<file path="config.mk">
export PLATFORM = ihp-sg13g2
export DESIGN_NAME = rvfi_trace_buffer_flat
export DESIGN_NICKNAME = d
export VERILOG_FILES = /design/src/rtl/rvfi_trace_buffer_if.sv /design/src/rtl/rvfi_trace_buffer.sv /design/src/flat_wrapper.sv
export SDC_FILE = /design/constraint.sdc
export NUM_CORES = 2
export LEC_CHECK = 0
export ABC_CLOCK_PERIOD_IN_PS = 1900
export BUFFER_PORTS_ARGS = -buffer_cell sg13g2_buf_2
export CORE_MARGIN = 18
export CORE_UTILIZATION = 35
export CTS_BUF_LIST = sg13g2_buf_2
export DETAILED_ROUTE_END_ITERATION = 7
export PLACE_DENSITY = 0.56
export SLEW_MARGIN = 10
export SYNTH_ARGS = -nofsm -noshare
export SYNTH_HDL_FRONTEND = slang
export SYNTH_SLANG_ARGS = --single-unit
</file>
<file path="constraint.sdc">
create_clock -name clk -period 1.9 [get_ports clk]
set_clock_uncertainty 0.1 [all_clocks]
set_input_delay 0.095 -clock clk [delete_from_list [all_inputs] [get_ports clk]]
set_output_delay 0.095 -clock clk [all_outputs]
set_load 0.01 [all_outputs]
</file>
<file path="src/rtl/rvfi_trace_buffer_if.sv">
// Trace stream between rvfi_trace_buffer and a trace sink (logger or debug link).
// The master presents the head retirement record; the slave accepts it with ready.
interface rvfi_trace_buffer_if;
    logic        valid;
    logic        ready;
    logic [31:0] order;
    logic [31:0] pc;
    logic [31:0] insn;
    logic [4:0]  rd_addr;
    logic [31:0] rd_wdata;
    logic [31:0] mem_addr;
    logic [3:0]  mem_wmask;
    logic [31:0] mem_wdata;

    modport master (
        output valid, order, pc, insn, rd_addr, rd_wdata, mem_addr, mem_wmask, mem_wdata,
        input  ready
    );

    modport slave (
        input  valid, order, pc, insn, rd_addr, rd_wdata, mem_addr, mem_wmask, mem_wdata,
        output ready
    );
endinterface

</file>
<file path="src/rtl/rvfi_trace_buffer.sv">
// RVFI retirement trace buffer: stamps each retired instruction with an order number,
// queues it in a FIFO and drains it over a valid/ready stream. Requests a core stall when
// nearly full and flags sticky overflow when a record is dropped.
// Optional PC continuity checker enabled by defining TRACE_PC_CHECK_EN.
module rvfi_trace_buffer #(
    parameter int unsigned DEPTH       = 16,
    parameter int unsigned AFULL_LEVEL = 12
) (
    input  logic                     clk,
    input  logic                     rst,
    input  logic                     rvfi_i_valid,
    input  logic [31:0]              rvfi_i_insn,
    input  logic [31:0]              rvfi_i_pc_rdata,
    input  logic [31:0]              rvfi_i_pc_wdata,
    input  logic [4:0]               rvfi_i_rd_addr,
    input  logic [31:0]              rvfi_i_rd_wdata,
    input  logic [31:0]              rvfi_i_mem_addr,
    input  logic [3:0]               rvfi_i_mem_wmask,
    input  logic [31:0]              rvfi_i_mem_wdata,
    rvfi_trace_buffer_if.master      trace,
    output logic [$clog2(DEPTH):0]   count_o,
    output logic                     core_stall_req_o,
    output logic                     overflow_o,
    output logic                     pc_err_o
);

    localparam int unsigned AW = $clog2(DEPTH);
    localparam int unsigned CW = AW + 1;
    localparam logic [CW-1:0] FULL_CNT  = CW'(DEPTH);
    localparam logic [CW-1:0] AFULL_CNT = CW'(AFULL_LEVEL);

    typedef struct packed {
        logic [31:0] order;
        logic [31:0] pc;
        logic [31:0] insn;
        logic [4:0]  rd_addr;
        logic [31:0] rd_wdata;
        logic [31:0] mem_addr;
        logic [3:0]  mem_wmask;
        logic [31:0] mem_wdata;
    } rec_t;

    rec_t          r_mem [DEPTH];
    logic [AW-1:0] r_wr_ptr;
    logic [AW-1:0] r_rd_ptr;
    logic [CW-1:0] r_count;
    logic [31:0]   r_order;
    logic          r_overflow;

    logic w_valid;
    logic w_full;
    logic w_pop;
    logic w_push;
    logic w_drop;
    rec_t w_rec;
    rec_t w_head;

    // Handshake decode and the record to be enqueued this cycle.
    always_comb begin
        w_valid = (r_count != '0);
        w_full  = (r_count == FULL_CNT);
        w_pop   = w_valid && trace.ready;
        // A pop in the same cycle frees a slot, so a full FIFO can still accept.
        w_push  = rvfi_i_valid && (!w_full || w_pop);
        w_drop  = rvfi_i_valid && w_full && !w_pop;

        w_rec           = '0;
        w_rec.order     = r_order;
        w_rec.pc        = rvfi_i_pc_rdata;
        w_rec.insn      = rvfi_i_insn;
        w_rec.rd_addr   = rvfi_i_rd_addr;
        // x0 writes are architecturally discarded; do not leak the core's bus value.
        w_rec.rd_wdata  = (rvfi_i_rd_addr == 5'd0) ? 32'h0 : rvfi_i_rd_wdata;
        w_rec.mem_addr  = rvfi_i_mem_addr;
        w_rec.mem_wmask = rvfi_i_mem_wmask;
        w_rec.mem_wdata = rvfi_i_mem_wdata;
    end

    // Record storage; contents are don't-care while unoccupied, so no reset.
    always_ff @(posedge clk) begin
        if (w_push) begin
            r_mem[r_wr_ptr] <= w_rec;
        end
    end

    // Pointers, occupancy, order counter and sticky overflow.
    always_ff @(posedge clk) begin
        if (rst) begin
            r_wr_ptr   <= '0;
            r_rd_ptr   <= '0;
            r_count    <= '0;
            r_order    <= '0;
            r_overflow <= 1'b0;
        end else begin
            // Counts dropped records too, so drops show up as gaps in the order stream.
            if (rvfi_i_valid) begin
                r_order <= r_order + 32'd1;
            end
            if (w_push) begin
                r_wr_ptr <= r_wr_ptr + AW'(1);
            end
            if (w_pop) begin
                r_rd_ptr <= r_rd_ptr + AW'(1);
            end
            r_count <= r_count + CW'(w_push) - CW'(w_pop);
            if (w_drop) begin
                r_overflow <= 1'b1;
            end
        end
    end

    // Head record from storage, forced to zero while empty so reset shows all-zero outputs.
    always_comb begin
        w_head          = w_valid ? r_mem[r_rd_ptr] : '0;
        trace.valid     = w_valid;
        trace.order     = w_head.order;
        trace.pc        = w_head.pc;
        trace.insn      = w_head.insn;
        trace.rd_addr   = w_head.rd_addr;
        trace.rd_wdata  = w_head.rd_wdata;
        trace.mem_addr  = w_head.mem_addr;
        trace.mem_wmask = w_head.mem_wmask;
        trace.mem_wdata = w_head.mem_wdata;
    end

    // Status outputs depend on registered state only.
    always_comb begin
        count_o          = r_count;
        core_stall_req_o = (r_count >= AFULL_CNT);
        overflow_o       = r_overflow;
    end

`ifdef TRACE_PC_CHECK_EN
    logic [31:0] r_prev_pc_wdata;
    logic        r_first_seen;
    logic        r_pc_err;

    // Each retirement must start where the previous one said the PC would go next.
    always_ff @(posedge clk) begin
        if (rst) begin
            r_prev_pc_wdata <= '0;
            r_first_seen    <= 1'b0;
            r_pc_err        <= 1'b0;
        end else if (rvfi_i_valid) begin
            if (r_first_seen && (rvfi_i_pc_rdata != r_prev_pc_wdata)) begin
                r_pc_err <= 1'b1;
            end
            r_prev_pc_wdata <= rvfi_i_pc_wdata;
            r_first_seen    <= 1'b1;
        end
    end

    assign pc_err_o = r_pc_err;
`else
    logic w_unused_pc_wdata;

    assign w_unused_pc_wdata = ^rvfi_i_pc_wdata;
    assign pc_err_o          = 1'b0;
`endif

endmodule
</file>
<file path="src/flat_wrapper.sv">
// flat-port wrapper written by rule: the top's interface ports become plain ports
module rvfi_trace_buffer_flat 
#(
    parameter int unsigned DEPTH       = 16,
    parameter int unsigned AFULL_LEVEL = 12
)
  (clk, rst, rvfi_i_valid, rvfi_i_insn, rvfi_i_pc_rdata, rvfi_i_pc_wdata, rvfi_i_rd_addr, rvfi_i_rd_wdata, rvfi_i_mem_addr, rvfi_i_mem_wmask, rvfi_i_mem_wdata, count_o, core_stall_req_o, overflow_o, pc_err_o, trace_valid, trace_order, trace_pc, trace_insn, trace_rd_addr, trace_rd_wdata, trace_mem_addr, trace_mem_wmask, trace_mem_wdata, trace_ready);
  rvfi_trace_buffer_if trace_i ();
  input  logic clk;
  input  logic rst;
  input  logic rvfi_i_valid;
  input  logic [31:0] rvfi_i_insn;
  input  logic [31:0] rvfi_i_pc_rdata;
  input  logic [31:0] rvfi_i_pc_wdata;
  input  logic [4:0] rvfi_i_rd_addr;
  input  logic [31:0] rvfi_i_rd_wdata;
  input  logic [31:0] rvfi_i_mem_addr;
  input  logic [3:0] rvfi_i_mem_wmask;
  input  logic [31:0] rvfi_i_mem_wdata;
  output logic [$clog2(DEPTH):0] count_o;
  output logic core_stall_req_o;
  output logic overflow_o;
  output logic pc_err_o;
  output wire logic [$bits(trace_i.valid)-1:0] trace_valid;
  output wire logic [$bits(trace_i.order)-1:0] trace_order;
  output wire logic [$bits(trace_i.pc)-1:0] trace_pc;
  output wire logic [$bits(trace_i.insn)-1:0] trace_insn;
  output wire logic [$bits(trace_i.rd_addr)-1:0] trace_rd_addr;
  output wire logic [$bits(trace_i.rd_wdata)-1:0] trace_rd_wdata;
  output wire logic [$bits(trace_i.mem_addr)-1:0] trace_mem_addr;
  output wire logic [$bits(trace_i.mem_wmask)-1:0] trace_mem_wmask;
  output wire logic [$bits(trace_i.mem_wdata)-1:0] trace_mem_wdata;
  input wire logic [$bits(trace_i.ready)-1:0] trace_ready;
  assign trace_valid = trace_i.valid;
  assign trace_order = trace_i.order;
  assign trace_pc = trace_i.pc;
  assign trace_insn = trace_i.insn;
  assign trace_rd_addr = trace_i.rd_addr;
  assign trace_rd_wdata = trace_i.rd_wdata;
  assign trace_mem_addr = trace_i.mem_addr;
  assign trace_mem_wmask = trace_i.mem_wmask;
  assign trace_mem_wdata = trace_i.mem_wdata;
  assign trace_i.ready = trace_ready;
  rvfi_trace_buffer #(.DEPTH(DEPTH), .AFULL_LEVEL(AFULL_LEVEL)) u_core (.clk(clk), .rst(rst), .rvfi_i_valid(rvfi_i_valid), .rvfi_i_insn(rvfi_i_insn), .rvfi_i_pc_rdata(rvfi_i_pc_rdata), .rvfi_i_pc_wdata(rvfi_i_pc_wdata), .rvfi_i_rd_addr(rvfi_i_rd_addr), .rvfi_i_rd_wdata(rvfi_i_rd_wdata), .rvfi_i_mem_addr(rvfi_i_mem_addr), .rvfi_i_mem_wmask(rvfi_i_mem_wmask), .rvfi_i_mem_wdata(rvfi_i_mem_wdata), .trace(trace_i), .count_o(count_o), .core_stall_req_o(core_stall_req_o), .overflow_o(overflow_o), .pc_err_o(pc_err_o));
endmodule
</file>
After elaboration in Yosys (flattened, before gate mapping)

Memory sizes are Yosys's and may differ from the RTL's. A register that Yosys moved wholly into a read port is not among the register bits.
Cells that the tools add are included.

$add $sub $neg: 5
Reduce and logical (&&, ||, !) cells: 9
Shifts and indexed selects: 0
$mul: 0
Order comparisons: 1
Bitwise logic cells: 0
Multiplexer cells: 6
Eq/ne operators: 1
Div/mod/pow operators: 0

Operators by type and width:

| kind                                                                  | number |
|---|---|
| 201-bit 2-to-1 mux                                                    | 1 |
| 32-bit by 1-bit adder with 32-bit output, second input constant       | 1 |
| 32-bit 2-to-1 mux                                                     | 1 |
| 4-bit by 1-bit adder with 4-bit output, second input constant         | 2 |
| 4-bit 2-to-1 mux                                                      | 2 |
| 5-bit by 1-bit adder with 5-bit output                                | 1 |
| 5-bit == test, second input constant                                  | 1 |
| 5-bit by 4-bit >= comparator with 1-bit output, second input constant | 1 |
| 5-bit zero test                                                       | 1 |
| 5-bit nonzero test                                                    | 1 |
| 5-bit by 1-bit subtractor with 5-bit output                           | 1 |
| 1-bit logical AND                                                     | 4 |
| 1-bit zero test                                                       | 2 |
| 1-bit 2-to-1 mux                                                      | 2 |
| 1-bit logical OR                                                      | 1 |

Output and inout port bits: 210
Register bits: 46
Memory bits (read-only): 0
Input bits: 205
RAM bits: 3216
Bits in latches: 0
Memories kept: 1

Memories:

| name         | words | width | rd ports | clocked after Yosys merged registers in | write ports | line                    | text |
|---|---|---|---|---|---|---|---|
| u_core.r_mem | 16    | 201   | 1        | 1                                       | 1           | rvfi_trace_buffer.sv:43 | `rec_t r_mem [DEPTH];` |

Longest topological paths before layout

Depth after elaboration: 6
Mapped depth: 10

Worst setup path before layout

Ideal clock, no wire load.

Kind: reg-to-reg
Start: reg u_core.r_count[3], in the netlist u_core.count_o[3]
End: mem u_core.r_mem[3][169] in the netlist's numbering
Buffers on the path: 6
Required time: 1678 ps
Arrival: 1223 ps
Stages on the path, launching flop included: 11
Library setup time: 122 ps
Path slack: 454 ps
Cell sequence: dfrbpq_1 > buf_8 > nor4_2 > nand3b_1 > buf_4 > buf_8 > nand4_1 > buf_8 > buf_16 > buf_16 > mux2_1

Longest elaborated chain between the ends: 6

Ends and longest elaborated chain:

| item                                                        | line                                             | text |
|---|---|---|
| start, declared                                             | rvfi_trace_buffer.sv:46                          | `logic [CW-1:0] r_count;` |
| start signal, assigned                                      | rvfi_trace_buffer.sv:105                         | `r_count <= r_count + CW'(w_push) - CW'(w_pop);` |
| 5-bit == test / 5-bit nonzero test (equally long branches)  | rvfi_trace_buffer.sv:61, rvfi_trace_buffer.sv:60 |  |
| 1-bit zero test / 1-bit logical AND (equally long branches) | rvfi_trace_buffer.sv:64, rvfi_trace_buffer.sv:62 |  |
| 1-bit logical OR (*)                                        | rvfi_trace_buffer.sv:64                          | `w_push = rvfi_i_valid && (!w_full \|\| w_pop);` |
| 1-bit logical AND (*)                                       | rvfi_trace_buffer.sv:64                          |  |
| 1-bit 2-to-1 mux (*)                                        | rvfi_trace_buffer.sv:81                          | `if (w_push) begin` |
| 1-bit 2-to-1 mux (implied by the code) (*)                  | rvfi_trace_buffer.sv:82                          | `r_mem[r_wr_ptr] <= w_rec;` |
| end, declared                                               | rvfi_trace_buffer.sv:43                          |  |

Every way passes the cells marked *; elsewhere a longest branch is shown, timed or not.

==> results.toml <==
[synthesis]
synthCells = 10400
yosysUniqueCellTypes = 34
syn-cell-area_um2 = 284000
ys_seq_area_share_pct = 56.4
yosysWarnings = 1
avgSynthCellArea_um2 = 27.3
ys_seq_elements = 3266

[timing]
drv_slew = 0
tightest_slew_ns = 0.454
finalWorstSetupSlack_ns = -1.03
slew_headroom_pct = 81.9
max_freq_mhz = 341
setup_viol = 565
drv_fanout = 5
rsz0062_at_grt = "true"
period_share_pct = 154
final_hold_viol_count = 0
period_minus_slack_ns = 2.93

[placed_design]
dp.cells = 14900
place_ws_ns = -0.261
place_congestion = 0.465
port_buffers = 381
hpwlAfterDp_mm = 418
dpl-instance-area_um2 = 315000

[setup_path]
slowest_stage = "dfrbpq_2"
path_buf_inv = 8
critPathKind = "reg2out"
critPathCaptureType = "output port"
crit_arrival_ns = 2.73
worstPathRequired_ns = 1.70
worstPathMaxFanout = 8
crit_top_cell = "buf_16"
cp_top_family = "buffers and inverters"
path_cells = "buf_16 > buf_1 > buf_8 > buf_8 > buf_16 > buf_16 > buf_4 > mux4_1 > nor2b_2 > a21oi_1 > o21ai_1 > buf_2"
cp_slowest_stage_delay_ns = 0.25
cp-start-kind = "flop"

[drt]
wire_per_inst_um = 33.1
vias_per_cell = 5.46
vias = 93900
wl_mm = 570
drt_first_pass_iters = 5
drtIter0Drc = 3598
drcViolationCount = 0
antenna_left = 0

[die]
fp.dieW_um = 937
pin_count = 415
start_util_pct = 35.1
core-area_um2 = 810000
die_h_um = 937
dieArea_um2 = 877000
row_count = 238
taps = 0

[clocking]
cts_root_buf = "buf_2"
cts_buffers = 1004
ctsHtreeMaxLevel = 7
clk_latency_ns = 1.17
clock-sinks = 3266
cts_tree = "done"
clk_path_buf_depth = 5
cts.clk_slew.worst_paths_ns = 0.05

[final_layout]
fin_cells = 17200
final_util_pct = 43.0
mostFrequentLayoutCells = "tiehi (3266), dfrbpq_1 (3261), mux2_1 (2742)"
final_common_cell = "tiehi"
area_delta_synth_final_pct = 22.6
fin_nets = 16900
drive_gt1_share_pct = 17.3
finish.instance_area_um2 = 348000

[grt]
grt.busiest_layer = "Metal2"
use_metal4_pct = 0.00688
antenna_found_initial = 12
grt_pass1_wl_mm = 830
grt_pass1_vias = 104000
grt_use_metal3_pct = 13.9
metal2_usage_pct = 19.1
track_usage_pct = 8.15
grt_max_degree = 17
grt-ovfl-total = 0

[pwr]
vdd_ir_drop_max_mv = 19.5
powerDensity_nw_per_um2 = 423
finalPower_uw = 147000
p_leak_uw = 31.3

[job]
max_cap_viol_count = 0

[outcome]
status = "finished, violations left"
violations = "fanout limit, setup timing"

[hold_path]
timing.hold.worst.class = "reg2reg"
==> registers in the layout, indices dropped and copies added (netlist names), named ones only <==
signal and count:
u_core.r_mem 3216, u_core.r_order 32, u_core.count_o 5, u_core.r_rd_ptr 4
u_core.r_wr_ptr 4, u_core.overflow_o 1
==> per-layer routing <==
layer / vias up / wire length (µm)
Metal5: - / 27
Metal4: 2 / 5110
Metal3: 605 / 260000
Metal2: 42700 / 305000
Metal1: 50600 / -
==> path summary, 6_finish.rpt <==
| check | endpoint | from | cells after the start | slack (ns) |
|---|---|---|---|---|
| max | trace_order[17] | flop | 12 | -1.03 |
| min | u_core.r_mem[2][70] | u_core.r_mem[2][70] | 2 | 0.19 |
| max reg2reg | u_core.r_mem[10][52] | u_core.count_o[0] | 11 | -0.34 |
| min reg2reg | u_core.r_mem[2][70] | u_core.r_mem[2][70] | 2 | 0.19 |
==> worst min-delay path: cells and delay by family, from the launching register on <==
kind            cells  cell delay [ns]
flops               1             0.19
compound gates      1             0.04
simple gates        1             0.03
==> synth_stat cells (all sizes together) <==
| master | instances | area, µm² |
|---|---|---|
| nor3 | 16 | 160 |
| nor4 | 13 | 163 |
| o21ai | 874 | 7930 |
| a21o | 2 | 25.4 |
| or2 | 1 | 9.07 |
| nand2b | 5 | 45.4 |
| nand4 | 13 | 142 |
| buf | 1193 | 23100 |
| nand3 | 21 | 191 |
| mux2 | 2746 | 49800 |
| or4 | 1 | 14.5 |
| and3 | 1 | 12.7 |
| and4 | 4 | 58.1 |
| dfrbpq | 3266 | 160000 |
| nand2 | 920 | 6680 |
| tielo | 1 | 7.26 |
| xor2 | 13 | 189 |
| tiehi | 1 | 7.26 |
| inv | 15 | 81.6 |
| xnor2 | 28 | 406 |
| nor2b | 207 | 1880 |
| nand3b | 1 | 12.7 |
| mux4 | 804 | 30600 |
| a21oi | 208 | 1890 |
| and2 | 2 | 18.1 |
| nor2 | 51 | 377 |
==> cells by family after synthesis <==
family          after synthesis  synth area share [%]
mux                        3550                  28.3
flops                      3266                  56.4
simple gates               1256                  3.44
buf+inv                    1208                  8.18
compound gates             1084                  3.47
xor+xnor                     41                 0.210
other cells                   2               0.00511
==> area by class of cell <==
cell class	count	area, µm²
antenna	3	16.3
clock buffer	1043	9460
clock inverter	433	2450
fill	46500	462000
inverter	15	83.5
multi-input combinational	5931	101000
sequential	3266	160000
tie	3267	23700
timing repair buffer	3250	50700
==> power by group <==
group / total, µW / internal, µW / switching, µW
logic: 15200 / 8960 / 6210
clock network: 30000 / 11500 / 18500
registers: 102000 / 100000 / 1930
==> stage by stage <==
step                      setup TNS (ns)  hold WS [ns]
final                            -198.40         0.185
after global routing             -463.06       0.00162
after CTS                        -263.50      0.000879
after detailed placement           -7.13         0.175
after global placement             -4.65         0.170
after floorplan                        0         0.162
==> repair_timing <==
item                       4_1_cts  5_1_grt
resized for setup              537      335
pin swaps                       59      118
hold buffers                   630       51
setup endpoints to repair      251     2463
hold endpoints to repair      3266      168
setup buffers                   96      115
No activity file was read; power rests on OpenSTA's default activity.
